$ cat src/rtl/logic_op_pkg.sv
// Shared opcode constants and FSM state type for logic_op_scheduler.
// Imported by logic_unit and logic_op_scheduler.
package logic_op_pkg;

    localparam logic [2:0] OP_AND  = 3'd0;
    localparam logic [2:0] OP_OR   = 3'd1;
    localparam logic [2:0] OP_NAND = 3'd2;
    localparam logic [2:0] OP_NOR  = 3'd3;
    localparam logic [2:0] OP_XOR  = 3'd4;

    typedef enum logic {
        EMPTY = 1'b0,
        FULL  = 1'b1
    } state_e;

endpackage

$ cat src/rtl/logic_unit.sv
// Combinational bitwise logic unit shared by both requesters.
// Ports: op_i opcode, a_i/b_i operands, y_o result, err_o illegal opcode.
module logic_unit
    import logic_op_pkg::*;
#(
    parameter int WIDTH = 8
) (
    input  logic [2:0]       op_i,
    input  logic [WIDTH-1:0] a_i,
    input  logic [WIDTH-1:0] b_i,
    output logic [WIDTH-1:0] y_o,
    output logic             err_o
);

    always_comb begin
        y_o   = '0;
        err_o = 1'b0;
        case (op_i)
            OP_AND:  y_o = a_i & b_i;
            OP_OR:   y_o = a_i | b_i;
            OP_NAND: y_o = ~(a_i & b_i);
            OP_NOR:  y_o = ~(a_i | b_i);
            OP_XOR:  y_o = a_i ^ b_i;
            default: err_o = 1'b1;
        endcase
    end

endmodule

$ cat src/rtl/logic_op_scheduler.sv
// Round-robin scheduler time-sharing one logic_unit between two requesters,
// with a one-entry result register, valid/ready handshakes and per-requester
// delivery counters. Ports: clk/reset, req0_*/req1_* request channels,
// res_* result channel, done_cnt0/done_cnt1 delivered-result counters.
module logic_op_scheduler
    import logic_op_pkg::*;
#(
    parameter int WIDTH = 8,
    parameter int CNT_W = 16
) (
    input  logic             clk,
    input  logic             reset,
    input  logic             req0_valid,
    output logic             req0_ready,
    input  logic [2:0]       req0_op,
    input  logic [WIDTH-1:0] req0_a,
    input  logic [WIDTH-1:0] req0_b,
    input  logic             req1_valid,
    output logic             req1_ready,
    input  logic [2:0]       req1_op,
    input  logic [WIDTH-1:0] req1_a,
    input  logic [WIDTH-1:0] req1_b,
    output logic             res_valid,
    input  logic             res_ready,
    output logic [WIDTH-1:0] res_data,
    output logic             res_id,
    output logic             res_err,
    output logic [CNT_W-1:0] done_cnt0,
    output logic [CNT_W-1:0] done_cnt1
);

    localparam logic [CNT_W-1:0] CNT_ONE = 1;

    state_e           state_q;
    logic [WIDTH-1:0] data_q;
    logic             id_q;
    logic             err_q;
    logic             prio_q;
    logic [CNT_W-1:0] cnt0_q;
    logic [CNT_W-1:0] cnt1_q;

    logic             can_accept;
    logic             grant;
    logic             accept;
    logic             res_xfer;
    logic [2:0]       op_d;
    logic [WIDTH-1:0] a_d;
    logic [WIDTH-1:0] b_d;
    logic [WIDTH-1:0] y_d;
    logic             err_d;

    assign res_valid  = (state_q == FULL);
    assign res_xfer   = res_valid && res_ready;
    assign can_accept = !res_valid || res_ready;

    // prio_q names the requester that wins a tie; a lone requester always wins.
    assign grant = (req0_valid && req1_valid) ? prio_q : req1_valid;

    assign req0_ready = !reset && can_accept && req0_valid && !grant;
    assign req1_ready = !reset && can_accept && req1_valid && grant;
    assign accept     = req0_ready || req1_ready;

    assign op_d = grant ? req1_op : req0_op;
    assign a_d  = grant ? req1_a  : req0_a;
    assign b_d  = grant ? req1_b  : req0_b;

    logic_unit #(.WIDTH(WIDTH)) u_lu (
        .op_i  (op_d),
        .a_i   (a_d),
        .b_i   (b_d),
        .y_o   (y_d),
        .err_o (err_d)
    );

    always_ff @(posedge clk) begin
        if (reset) begin
            state_q <= EMPTY;
            data_q  <= '0;
            id_q    <= 1'b0;
            err_q   <= 1'b0;
            prio_q  <= 1'b0;
            cnt0_q  <= '0;
            cnt1_q  <= '0;
        end else begin
            // A new accept overwrites the slot even while the old result
            // leaves, so the FSM stays FULL in that case.
            if (accept) begin
                state_q <= FULL;
                data_q  <= y_d;
                id_q    <= grant;
                err_q   <= err_d;
                prio_q  <= ~grant;
            end else if (res_xfer) begin
                state_q <= EMPTY;
            end
            if (res_xfer) begin
                if (id_q) cnt1_q <= cnt1_q + CNT_ONE;
                else      cnt0_q <= cnt0_q + CNT_ONE;
            end
        end
    end

    assign res_data  = data_q;
    assign res_id    = id_q;
    assign res_err   = err_q;
    assign done_cnt0 = cnt0_q;
    assign done_cnt1 = cnt1_q;

endmodule

$ cat config.mk
export PLATFORM = asap7
export DESIGN_NAME = logic_op_scheduler
export DESIGN_NICKNAME = d
export VERILOG_FILES = /design/src/rtl/logic_op_pkg.sv /design/src/rtl/logic_unit.sv /design/src/rtl/logic_op_scheduler.sv
export SDC_FILE = /design/constraint.sdc
export NUM_CORES = 1
export LEC_CHECK = 0
export ABC_CLOCK_PERIOD_IN_PS = 270
export BUFFER_PORTS_ARGS = -buffer_cell BUFx2_ASAP7_75t_R
export CAP_MARGIN = 20
export CELL_PAD_IN_SITES_DETAIL_PLACEMENT = 1
export CELL_PAD_IN_SITES_GLOBAL_PLACEMENT = 1
export CORE_ASPECT_RATIO = 1.75
export CORE_MARGIN = 1.5
export CORE_UTILIZATION = 41
export CORNER = BC
export DETAILED_ROUTE_END_ITERATION = 10
export HOLD_SLACK_MARGIN = 3.0
export PLACE_DENSITY_LB_ADDON = 0.1
export SLEW_MARGIN = 30
export SYNTH_ARGS = -nofsm -noshare
export SYNTH_HDL_FRONTEND = slang
export SYNTH_HIERARCHICAL = 1
export SYNTH_MINIMUM_KEEP_SIZE = 0
export SYNTH_SLANG_ARGS = --single-unit
export TNS_END_PERCENT = 10
$ cat constraint.sdc
# times in ps, capacitances in fF
create_clock -name clk -period 270 [get_ports clk]
set_input_delay 40.5 -clock clk [delete_from_list [all_inputs] [get_ports clk]]
set_output_delay 40.5 -clock clk [all_outputs]
set_load 0.5 [all_outputs]
==> summary.txt <==
outcome: completed
Worst path max stage delay: 48 ps
pin count of the biggest net entering global routing: 40
1st-iter DRT viols: 61
Setup Skew: 2.278 ps
final hold viol count: 0
NetSw: 0.1538 mW
die height: 16.41 um
Pleak: 33.21 nW
vias in the first global route: 3180
first-pass GRT wire length: 1.448 mm
Placer Congestion: 0.5177
commonest non-fill, non-tap cell in the layout: BUFx2
total core area: 100.7 um2
port bufs: 87
most frequent cells in the layout: BUFx2 (87), INVx1 (47), DFFHQNx1 (44), AND2x2 (38), OR3x1 (30)
post-synthesis xor/xnor area fraction: 9.626%
#FFs+latches synth: 44
Ys Warns: 33
largest family of logic cells by synthesized area: simple AND/OR/NAND/NOR gates
Syn Inst Count: 344
Internal: 0.4328 mW
Sw Share: 26.22%
CP endpoint kind: register
hpwl dp: 738.3 um
Worst VDD drop: 3331 uV
reg2reg path depth: 8
adder-cell share of the synthesized area: 2.493%
Worst slew margin: 61.32%
Crit-path slowest cell: DFFHQNx1
Setup Crit Path Kind: reg -> reg
Vias: 3101
synthesized area: 42.11 um2
total grt overflow: 0
antenna fix cells: 0
Max clock buf depth: 2
register share of total power: 44.2%
Skew-Pair Late Insertion Delay: 43 ps
count of cell types in the netlist: 27
postcts setup bufs: 0
Max Cap Viol: 0
Setup TNS Final: 0 ps
Clock Power Share: 31.5%
CTS tree: done
DR DRC count: 0
Post-Syn Nets: 387
worst hold path class: in -> reg
sinks on the clock net: 44
Power Dens Cells: 11560 nW/um2
die span in x: 10.66 um
post-route ant nets: 0
post-synthesis sequential area ratio: 30.47%
post-synthesis simple-gate area fraction: 33.93%
Area growth syn-to-layout: 20.53%
combinational power share: 24.2%
RSZ-0062 raised after global routing: false
TritonRoute pass-1 iters: 2
Final Setup Violations: 0
IO Pins: 88
gr usage total: 6.417%
average size of a mapped cell: 0.1224 um2
hold buffers post-CTS: 0
Cell Rows: 49
Final Util: 50.38%
Die Area: 174.9 um2
Final Max Tran Viols: 0
Initial Utilization: 41.80%
Req. time, crit path: 305 ps
Async SR Flop Fraction: 0%
Final #Nets: 467
post-layout min period: 232.9 ps
predominant post-synthesis flop cell: DFFHQNx1
worst-margin pin slew: 123.8 ps
CTS-repair resized insts: 0
via/cell ratio: 5.929
Startpoint Class: register
Crit Path Max Fanout: 14
routed len/inst: 1.715 um
clock transition at the registers of the reported paths: 20 ps
compound-gate portion of the synthesized area: 12.95%
H-tree levels: 2
arrival time worst endpoint: 268 ps
TritonCTS buffer count: 5
Critical Path, Cell by Cell: AOI21x1 > BUFx3 > AND2x2 > AO21x1 > XNOR2x2 > OR4x2 > NAND3x1 > OA211x2
final worst-path cycle share: 86.26%
WHS Path Cells: 2
fmax: 4.293 GHz
total wire length: 897 um
share of layout cells above drive strength 1: 47.76%
clk root buf: BUFx4
## cells by family after synthesis
family,Yosys count
adder cells (fa/ha/maj),8
AO/OA/AOI/OAI,53
flip-flops,44
XOR/XNOR,25
AND/OR/NAND/NOR,145
buffers and inverters,69
## cells in the mapped netlist (all sizes together) (10+ instances only)
library cell | count | area [um2]
AND3 | 13 | 1.137
XNOR2 | 25 | 4.053
BUF | 20 | 2.231
OR3 | 30 | 2.624
NAND3 | 14 | 2.245
DFFHQN | 44 | 12.83
AO21 | 23 | 2.012
NAND2 | 15 | 1.312
OR4 | 16 | 1.735
OAI21 | 11 | 1.283
OA211 | 10 | 1.166
INV | 49 | 2.202
AND2 | 39 | 3.470
## final cells by class
cell class                      instances  area, um2
Tap cell                               98      2.858
Fill cell                             746      49.98
Sequential cell                        44      12.83
Timing Repair Buffer                   93      6.926
Clock buffer                            8      1.094
Inverter                               49      2.202
Multi-Input combinational cell        231      24.84
## state kept, by name (all words and copies together), names as in the netlist
| name | count |
|---|---|
| done_cnt0 | 16 |
| done_cnt1 | 16 |
| res_data | 8 |
| prio_q | 1 |
| res_err | 1 |
| res_id | 1 |
| res_valid | 1 |
## path summary, 6_finish.rpt
kind                                    start            end  slack (ps)
worst max-delay path                   prio_q    res_data[5]          37
worst min-delay path                    reset   done_cnt1[8]          10
worst max register to register         prio_q    res_data[5]          37
worst min register to register  done_cnt0[14]  done_cnt0[14]          48
## power by group through the flow
stage | Clock [mW] | Combinational (mW) | Sequential [mW]
2_1_floorplan | 0 | 0.125 | 0.268
3_3_place_gp | 0 | 0.142 | 0.269
3_5_place_dp | 0 | 0.144 | 0.269
4_1_cts | 0.189 | 0.144 | 0.259
5_1_grt | 0.196 | 0.150 | 0.260
6_report | 0.185 | 0.142 | 0.259
## metrics by stage
stage                     worst slack, ps  cell area [um2]  hold slack (ps)  cells  total power [mW]
after global routing                28.25            50.75            9.988    523            0.6050
after global placement              16.76            49.66            47.44    515            0.4108
after floorplan                     43.49            42.11            46.03    344            0.3921
after CTS                           36.83            50.75            9.507    523            0.5924
after detailed placement            13.56            49.66            48.03    515            0.4125
final                               37.09            50.75            9.702    523            0.5866
## routing by layer
metal | part of all wire, % | GRT usage [%] | routed length [um]
M2 | 34 | 10.97 | 308
M6 | 0 | 0 | 0
M4 | 7.6 | 2.736 | 68
M7 | 0 | 0 | 0
M5 | 4.7 | 2.464 | 42
M3 | 53 | 14.74 | 478
## worst max-delay path: cells and delay by family (launching register included)
family / cells / cell delay, ps
xor+xnor: 1 / 27
flops: 1 / 48
compound gates: 3 / 59
simple gates: 3 / 63
buf+inv: 1 / 26
Note: power is estimated with default switching activity, not from simulation.
